**config.mk**
```make
export PLATFORM = ihp-sg13g2
export DESIGN_NAME = sel_stream_demux4
export DESIGN_NICKNAME = d
export VERILOG_FILES = /design/src/rtl/sel_stream_demux4.sv
export SDC_FILE = /design/constraint.sdc
export NUM_CORES = 1
export LEC_CHECK = 0
export BUFFER_PORTS_ARGS = -buffer_cell sg13g2_buf_2
export CAP_MARGIN = 25
export CORE_ASPECT_RATIO = 0.9
export CORE_MARGIN = 22
export CORE_UTILIZATION = 57
export CTS_CLUSTER_DIAMETER = 80
export DETAILED_ROUTE_END_ITERATION = 16
export HOLD_SLACK_MARGIN = 0.1
export PLACE_DENSITY = 0.82
export SYNTH_ARGS = -nofsm -noshare
export SYNTH_HDL_FRONTEND = slang
export SYNTH_SLANG_ARGS = --single-unit
```
**constraint.sdc**
```tcl
create_clock -name clk -period 2.8 [get_ports clk]
set_input_delay 0.14 -clock clk [delete_from_list [all_inputs] [get_ports clk]]
set_output_delay 0.14 -clock clk [all_outputs]
set_load 0.05 [all_outputs]
```
**src/rtl/sel_stream_demux4.sv**
```systemverilog
// sel_stream_demux4: 1-to-4 stream demultiplexer.
// Each input word is routed to one of four channel FIFOs by a 2-bit select code
// (00->ch0, 01->ch1, 10->ch2, 11->ch3). Every channel has its own small FIFO, so a
// stalled consumer blocks only its own channel. Each channel also has a saturating
// accept counter for debug.
//
// Handshake semantics (both sides):
//   A transfer happens on a rising clock edge where valid and ready are both high.
//   A valid source holds its payload (and, on the input side, in_sel) stable
//   until the transfer. in_ready = !full[in_sel]. It depends only on in_sel and the
//   registered FIFO state, never on in_valid or out_ready, so there is no
//   ready->ready combinational path. A same-cycle pop on a full channel does not
//   open in_ready for that cycle. out_valid[i] is purely registered: a word pushed
//   at edge N becomes visible after edge N, with no fall-through.
module sel_stream_demux4 #(
  parameter int DATA_W = 8,
  parameter int DEPTH  = 2,
  parameter int CNT_W  = 8
) (
  input  logic                clk,
  input  logic                rst,
  input  logic                in_valid,
  output logic                in_ready,
  input  logic [DATA_W-1:0]   in_data,
  input  logic [1:0]          in_sel,
  output logic [3:0]          out_valid,
  input  logic [3:0]          out_ready,
  output logic [4*DATA_W-1:0] out_data,
  output logic [4*CNT_W-1:0]  chan_cnt,
  input  logic                clr_cnt
);

  // Index bits address the storage; one extra wrap bit separates full from empty.
  localparam int AW = $clog2(DEPTH);
  localparam int PW = AW + 1;

  logic [3:0] dest;      // one-hot decode of in_sel
  logic [3:0] full;      // per-channel full flag
  logic [3:0] empty;     // per-channel empty flag
  logic       push;      // input transfer this cycle
  logic [3:0] push_vec;  // channel written this cycle (at most one bit set)
  logic [3:0] pop_vec;   // channels popped this cycle (any combination)

  // Select decode and input-side handshake; every code maps to a channel.
  always_comb begin
    dest     = 4'b0001 << in_sel;
    in_ready = !full[in_sel];
    push     = in_valid && in_ready;
    push_vec = dest & {4{push}};
    pop_vec  = out_valid & out_ready;
  end

  for (genvar g = 0; g < 4; g++) begin : g_chan
    logic [PW-1:0]     wr_ptr_q, wr_ptr_d;
    logic [PW-1:0]     rd_ptr_q, rd_ptr_d;
    logic [CNT_W-1:0]  cnt_q, cnt_d;
    logic [DATA_W-1:0] mem_q [DEPTH];

    // Full when index bits match and wrap bits differ; empty when pointers match.
    assign full[g]  = (wr_ptr_q[AW-1:0] == rd_ptr_q[AW-1:0]) &&
                      (wr_ptr_q[AW] != rd_ptr_q[AW]);
    assign empty[g] = (wr_ptr_q == rd_ptr_q);

    // Head of the FIFO straight from storage; meaningless while the channel is empty.
    assign out_valid[g]                   = !empty[g];
    assign out_data[g*DATA_W +: DATA_W]   = mem_q[rd_ptr_q[AW-1:0]];
    assign chan_cnt[g*CNT_W +: CNT_W]     = cnt_q;

    // Next-state pointers and counter; clear wins over a same-cycle increment,
    // and the counter sticks at all-ones instead of wrapping.
    always_comb begin
      wr_ptr_d = wr_ptr_q;
      rd_ptr_d = rd_ptr_q;
      cnt_d    = cnt_q;
      if (push_vec[g]) begin
        wr_ptr_d = wr_ptr_q + {{(PW-1){1'b0}}, 1'b1};
      end
      if (pop_vec[g]) begin
        rd_ptr_d = rd_ptr_q + {{(PW-1){1'b0}}, 1'b1};
      end
      if (clr_cnt) begin
        cnt_d = '0;
      end else if (push_vec[g] && (cnt_q != {CNT_W{1'b1}})) begin
        cnt_d = cnt_q + {{(CNT_W-1){1'b0}}, 1'b1};
      end
    end

    // Pointer and counter registers; reset empties the channel immediately.
    always_ff @(posedge clk or posedge rst) begin
      if (rst) begin
        wr_ptr_q <= '0;
        rd_ptr_q <= '0;
        cnt_q    <= '0;
      end else begin
        wr_ptr_q <= wr_ptr_d;
        rd_ptr_q <= rd_ptr_d;
        cnt_q    <= cnt_d;
      end
    end

    // Storage write; cleared on reset so out_data reads zero after reset.
    always_ff @(posedge clk or posedge rst) begin
      if (rst) begin
        for (int k = 0; k < DEPTH; k++) begin
          mem_q[k] <= '0;
        end
      end else if (push_vec[g]) begin
        mem_q[wr_ptr_q[AW-1:0]] <= in_data;
      end
    end
  end

endmodule

```
==> results of run 1 <==
[Yosys cell counts (3+ instances only)]
cell	count	area, µm²
xor2_1	13	189
nand3b_1	3	38.1
o21ai_1	4	36.3
nand2_1	18	131
nand4_1	9	98.0
inv_1	4	21.8
a21oi_1	18	163
buf_4	7	102
dfrbpq_1	112	5490
mux2_1	98	1780
buf_8	3	70.8
and2_1	10	90.7
nor3_1	13	118
nor2b_1	6	54.4
and3_1	6	76.2
and4_1	8	116
nand2b_1	8	72.6
buf_2	5	45.4
buf_1	17	123
nand3_1	10	90.7
nor2_1	26	189
xnor2_1	24	348
[logic make-up (layout without fill, tap and decap cells)]
logic type	after synthesis	in the layout	synth area share
simple gates	123	123	0.121
xor+xnor	37	37	0.0560
compound gates	24	24	0.0235
flops	112	112	0.572
buf+inv	37	150	0.0426
mux	98	98	0.185
[sequential cells by signal (all words and copies together), names as in the netlist]
name,count
g_chan.cnt_q,32
g_chan.mem_q,64
g_chan.rd_ptr_q,8
g_chan.wr_ptr_q,8
[power groups by stage]
stage | clock, W | combinational (W) | sequential, W
3_5_place_dp | 0 | 0.00205 | 0.00322
6_report | 0.000791 | 0.00204 | 0.00320
3_3_place_gp | 0 | 0.00201 | 0.00320
5_1_grt | 0.000855 | 0.00217 | 0.00324
4_1_cts | 0.000806 | 0.00208 | 0.00320
2_1_floorplan | 0 | 0.00161 | 0.00316
[repair_timing]
action                                 CTS  global route
gates resized for setup                  0             0
hold buffers                            13             0
setup endpoints to repair                0             0
endpoints found under the hold margin   75             0
[layer usage]
| metal | vias to the layer above | global-route usage |
|---|---|---|
| Metal4 | 0 | 0 |
| Metal1 | 1801 | - |
| Metal5 | - | 0 |
| Metal3 | 33 | 0.117 |
| Metal2 | 1590 | 0.178 |
[path summary, 6_finish.rpt]
| kind | from | to | cells after the start | slack (ns) |
|---|---|---|---|---|
| worst max-delay path | g_chan[0].wr_ptr_q[0]$_DFFE_PP0P_ | in_ready | 5 | 1.31 |
| worst min-delay path | in_valid | g_chan[2].wr_ptr_q[0]$_DFFE_PP0P_ | 4 | 0.12 |
| worst max register to register | g_chan[0].wr_ptr_q[0]$_DFFE_PP0P_ | g_chan[0].mem_q[5]$_DFFE_PP0P_ | 6 | 1.38 |
| worst min register to register | g_chan[2].rd_ptr_q[1]$_DFFE_PP0P_ | g_chan[2].rd_ptr_q[1]$_DFFE_PP0P_ | 1 | 0.29 |
| max in group asynchronous | rst | g_chan[1].cnt_q[0]$_DFFE_PP0P_ | 5 | 1.84 |
| min in group asynchronous | rst | g_chan[3].mem_q[14]$_DFFE_PP0P_ | 2 | 0.15 |
[metrics by stage]
| stage | instances | area, µm² |
|---|---|---|
| 2_1_floorplan | 431 | 9590 |
| 3_3_place_gp | 514 | 10200 |
| 3_5_place_dp | 514 | 10200 |
| 4_1_cts | 544 | 10800 |
| 5_1_grt | 544 | 10800 |
| 6_report | 544 | 10800 |
[worst reg2reg max path, stage by stage, from the launching register on]
cell and delay [ns]:
dfrbpq_1 0.24, xnor2_1 0.13, nand2b_1 0.23, and2_1 0.18
nand2_2 0.06, buf_1 0.23, mux2_1 0.23
[final cells by class]
class / count / area, µm² / share of cell area
clock buffer: 17 / 392 / 0.0363
inverter: 4 / 21.8 / 0.00201
multi-input combinational: 282 / 3700 / 0.342
sequential: 112 / 5490 / 0.508
timing repair buffer: 129 / 1210 / 0.112
==> impl_metrics.json, run 1 <==
{
  "power_frac_comb": 0.339,
  "critPathRequiredTime_ns": 2.66,
  "cts_tree": "built",
  "path_common_cell": "o21ai_1",
  "core.rowCount": 32,
  "worstHoldPathType": "primary input to flip-flop",
  "setup_tns_ns": 0,
  "synth_seq_area_share": 0.572,
  "final.period_utilization": 0.532,
  "via_per_inst": 6.29,
  "timing.fmax_mhz": 672,
  "die_x_um": 181,
  "dieArea_um2": 30200,
  "slew_violations": 0,
  "grt_start_max_net_pins": 17,
  "postCtsSetupBuffers": 0,
  "end_kind": "output pin",
  "grt_pass1_vias": 3694,
  "ys_ff_latch": 112,
  "dr.pass1.iters": 4,
  "pin_count": 87,
  "clockPowerShare": 0.131,
  "yosysUniqueCellTypes": 30,
  "n_tap_cell": 0,
  "pwr_density_cell_nw_per_um2": 558,
  "ys.flop_type": "dfrbpq_1",
  "routed_wl_um": 16000,
  "critPathMaxStageDelay_ns": 0.24,
  "cts.sinks": 112,
  "coreArea_um2": 16500,
  "grt_overflow_total": 0,
  "fillCellCount": 746,
  "ys_warn_count": 1,
  "drtIter0Drc": 158,
  "final_common_cell": "dfrbpq_1",
  "antenna_found_initial": 0,
  "finalHoldViolCount": 0,
  "synthCells": 431,
  "layout-drive-gt1-share": 0.199,
  "setup_violations": 0,
  "avgRoutedWirePerCell_um": 29.5,
  "place_congestion": 0.538,
  "hpwl_um": 12400,
  "mappedNetlistArea_um2": 9590,
  "final_cell_mix": "dfrbpq_1, mux2_1, buf_2",
  "hold-worst-slack_ns": 0.119,
  "metal2_length_um": 8560,
  "cp_num_buf_inv": 1,
  "synth_nets": 449,
  "worst_setup_path_start_kind": "flip-flop",
  "nNetsFinal": 564,
  "cts_root_buffer": "buf_4",
  "max_slew_margin": 0.812,
  "rsz0062_at_grt": "false",
  "crit_family": "compound AO/OA/AOI/OAI gates",
  "violations": "max-fanout violations",
  "metal3WireLength_um": 7300,
  "syn2layout_area_growth_pct": 12.7,
  "numCtsBuffers": 17,
  "drv_fanout": 1,
  "worstMarginPinSlew_ns": 0.471,
  "syn_avg_cell_area_um2": 22.3,
  "period_minus_slack_ns": 1.49,
  "top_layer_used": "Metal4",
  "cp_max_fo": 8,
  "num_antenna_cells": 0,
  "p_int_w": 0.00424,
  "arrival_ns": 1.35,
  "cp_cell_sequence": "xnor2_1 -> nand2b_1 -> o21ai_1 -> o21ai_1 -> buf_2",
  "insertion_delay_ns": 0.34,
  "grt_pass1_wl_um": 25200,
  "clk_pin_slew_worst_paths_ns": 0.04,
  "chipHeight_um": 167,
  "power_w": 0.00603,
  "finish.utilization": 0.655,
  "drc": 0,
  "power_switching_share": 0.297,
  "status": "finished with violations",
  "cts_buffer_depth": 2,
  "vdd_drop_max_uv": 11100,
  "finClkSkew_ns": 0.00792,
  "finalWorstSetupSlack_ns": 1.31,
  "start_util": 0.582,
  "grt_usage": 0.0718,
  "drtAntennaViolNets": 0,
  "cp_slowest_cell": "dfrbpq_1",
  "max_cap_viol_count": 0,
  "critPathKind": "flip-flop to output pin",
  "pwr-share-seq": 0.530,
  "vias": 3424,
  "io_buffers": 86,
  "total_leakage_power_nw": 433,
  "cts_max_level": 4,
  "pre_cts_ws_ns": 1.37,
  "wl_metal4_um": 177,
  "switchingPower_w": 0.00179
}
Note: power is estimated with default switching activity, not from simulation.
==> run 2: changes to the inputs <==
CORE_UTILIZATION = 51   (was 57)
PLACE_DENSITY = 0.78   (was 0.82)
clock period = 1.25 ns   (was 2.8 ns; I/O delays follow)
==> run 2 against run 1 <==
The run still ends with max-fanout violations unresolved. Design area is 6.5% higher. Worst setup slack worse by 1.3 ns. Flip-flop and latch count stayed put. Die area is 8.7% higher. Worst hold slack better by 0.0098 ns. Register-to-register slack worse by 1.3 ns. Power is 150% higher.
==> impl_metrics.json, run 2 (synthesis results as in run 1) <==
{
  "grt_pass1_vias": 3840,
  "worstHoldStart": "in_sel[0]",
  "timing.fmax_mhz": 815,
  "whs_endpoint": "g_chan[1].wr_ptr_q[1]$_DFFE_PP0P_",
  "worstHoldPathType": "primary input to flip-flop",
  "finish.utilization": 0.622,
  "cp-startpoint": "g_chan[0].wr_ptr_q[1]$_DFFE_PP0P_",
  "grt_overflow_total": 0,
  "worst_setup_path_start_kind": "flip-flop",
  "worstRegToRegCells": 7,
  "nNetsFinal": 596,
  "routed_wl_um": 16900,
  "cts_max_level": 4,
  "max_slew_margin": 0.904,
  "reg2reg_from": "g_chan[0].wr_ptr_q[1]$_DFFE_PP0P_",
  "vias": 3541,
  "drtAntennaViolNets": 0,
  "arrival_ns": 1.17,
  "grt_pass1_wl_um": 26300,
  "cts_tree": "built",
  "critPathKind": "flip-flop to output pin",
  "status": "finished with violations",
  "coreArea_um2": 18500,
  "clk_pin_slew_worst_paths_ns": 0.03,
  "switchingPower_w": 0.00427,
  "dieArea_um2": 32800,
  "cp_max_fo": 2,
  "cts.sinks": 112,
  "die_x_um": 189,
  "drc": 0,
  "io_buffers": 86,
  "avgRoutedWirePerCell_um": 29.3,
  "violations": "max-fanout violations",
  "rsz0062_at_grt": "true",
  "drv_fanout": 1,
  "register_area_um2": 5500,
  "final_common_cell": "dfrbpq_1",
  "finClkSkew_ns": 0.00435,
  "hold_depth": 5,
  "cts_root_buffer": "buf_8",
  "hpwl_um": 12700,
  "total_leakage_power_nw": 527,
  "largest_reg_flops": 64,
  "vdd_drop_max_uv": 6880,
  "slew_violations": 0,
  "grt_start_max_net_pins": 17,
  "final_cells": 576,
  "pwr-share-seq": 0.477,
  "fillCellCount": 886,
  "syn2layout_area_growth_pct": 20.0,
  "power_frac_comb": 0.331,
  "max_cap_viol_count": 0,
  "critPathRequiredTime_ns": 1.19,
  "pwr_density_cell_nw_per_um2": 1300,
  "layout-drive-gt1-share": 0.227,
  "drtIter0Drc": 143,
  "finalHoldViolCount": 0,
  "dp.cells": 526,
  "worstMarginPinSlew_ns": 0.242,
  "pin_count": 87,
  "regMostFlops": "g_chan.mem_q",
  "antenna_found_initial": 0,
  "insertion_delay_ns": 0.29,
  "chipHeight_um": 174,
  "top_regs": "g_chan.mem_q x64, g_chan.cnt_q x32",
  "cts_buffer_depth": 2,
  "n_tap_cell": 0,
  "dr.pass1.iters": 4,
  "end_kind": "output pin",
  "place_congestion": 0.530,
  "pre_cts_ws_ns": 0.0452,
  "setup_violations": 0,
  "via_per_inst": 6.15,
  "clockPowerShare": 0.191,
  "finalWorstSetupSlack_ns": 0.0223,
  "power_w": 0.0150,
  "num_antenna_cells": 0,
  "final_cell_mix": "dfrbpq_1, mux2_1, buf_2",
  "r2r-end": "g_chan[0].mem_q[9]$_DFFE_PP0P_",
  "multi_input_area_um2": 3710,
  "p_int_w": 0.0107,
  "rrSetupSlack_ns": 0.05,
  "grt_usage": 0.0693,
  "period_minus_slack_ns": 1.23,
  "start_util": 0.518,
  "power_switching_share": 0.285,
  "core.rowCount": 34,
  "numCtsBuffers": 17,
  "final.period_utilization": 0.982
}
## run 2: worst max-delay path: stages (launching register included)
cell and delay [ns]:
dfrbpq_2 0.19, xnor2_1 0.11, nand2b_2 0.13, buf_8 0.08
o21ai_1 0.07, o21ai_1 0.14, buf_4 0.17
## run 2: metal layers
metal,GRT usage,part of all wire,vias up,wire [µm]
Metal5,0,0,-,0
Metal4,0,0.0063,0,107
Metal3,0.116,0.46,29,7740
Metal2,0.167,0.54,1638,9050
Metal1,-,-,1874,-
## run 2: through the flow
stage	setup TNS (ns)	hold slack (ns)	area, µm²
6_report	0	0.129	11500
5_1_grt	-0.391	0.142	11500
4_1_cts	-0.0132	0.126	11400
3_5_place_dp	0	0.257	10300
3_3_place_gp	0	0.247	10300
2_1_floorplan	0	0.177	9600
## run 2: worst max path at each step
stage,slack [ns],to
6_report,0.02,in_ready
3_5_place_dp,0.05,g_chan[2].cnt_q[1]$_DFFE_PP0P_
3_3_place_gp,0.10,g_chan[2].mem_q[8]$_DFFE_PP0P_
5_1_grt,-0.07,in_ready
4_1_cts,-0.01,in_ready
2_1_floorplan,0.07,g_chan[2].cnt_q[3]$_DFFE_PP0P_
## run 2: area by class of cell
| type | instances | area share |
|---|---|---|
| multi-input cells | 282 | 0.323 |
| repair buffers | 161 | 0.132 |
| flip-flops and latches | 112 | 0.477 |
| inverters | 4 | 0.00236 |
| clock buffers | 17 | 0.0651 |
## run 2: power groups by stage
stage	logic (W)	clock network [W]	registers [W]
after CTS	0.00483	0.00291	0.00716
after detailed placement	0.00463	0	0.00720
after floorplan	0.00360	0	0.00705
final	0.00497	0.00287	0.00716
after global placement	0.00457	0	0.00715
after global routing	0.00530	0.00303	0.00726
## run 2: what timing repair did
item	4_1_cts	5_1_grt
resized for setup	7	9
setup buffers	7	12
hold endpoints to repair	81	0
pin swaps	3	7
endpoints found under the setup margin	1	63
hold buffers	14	0
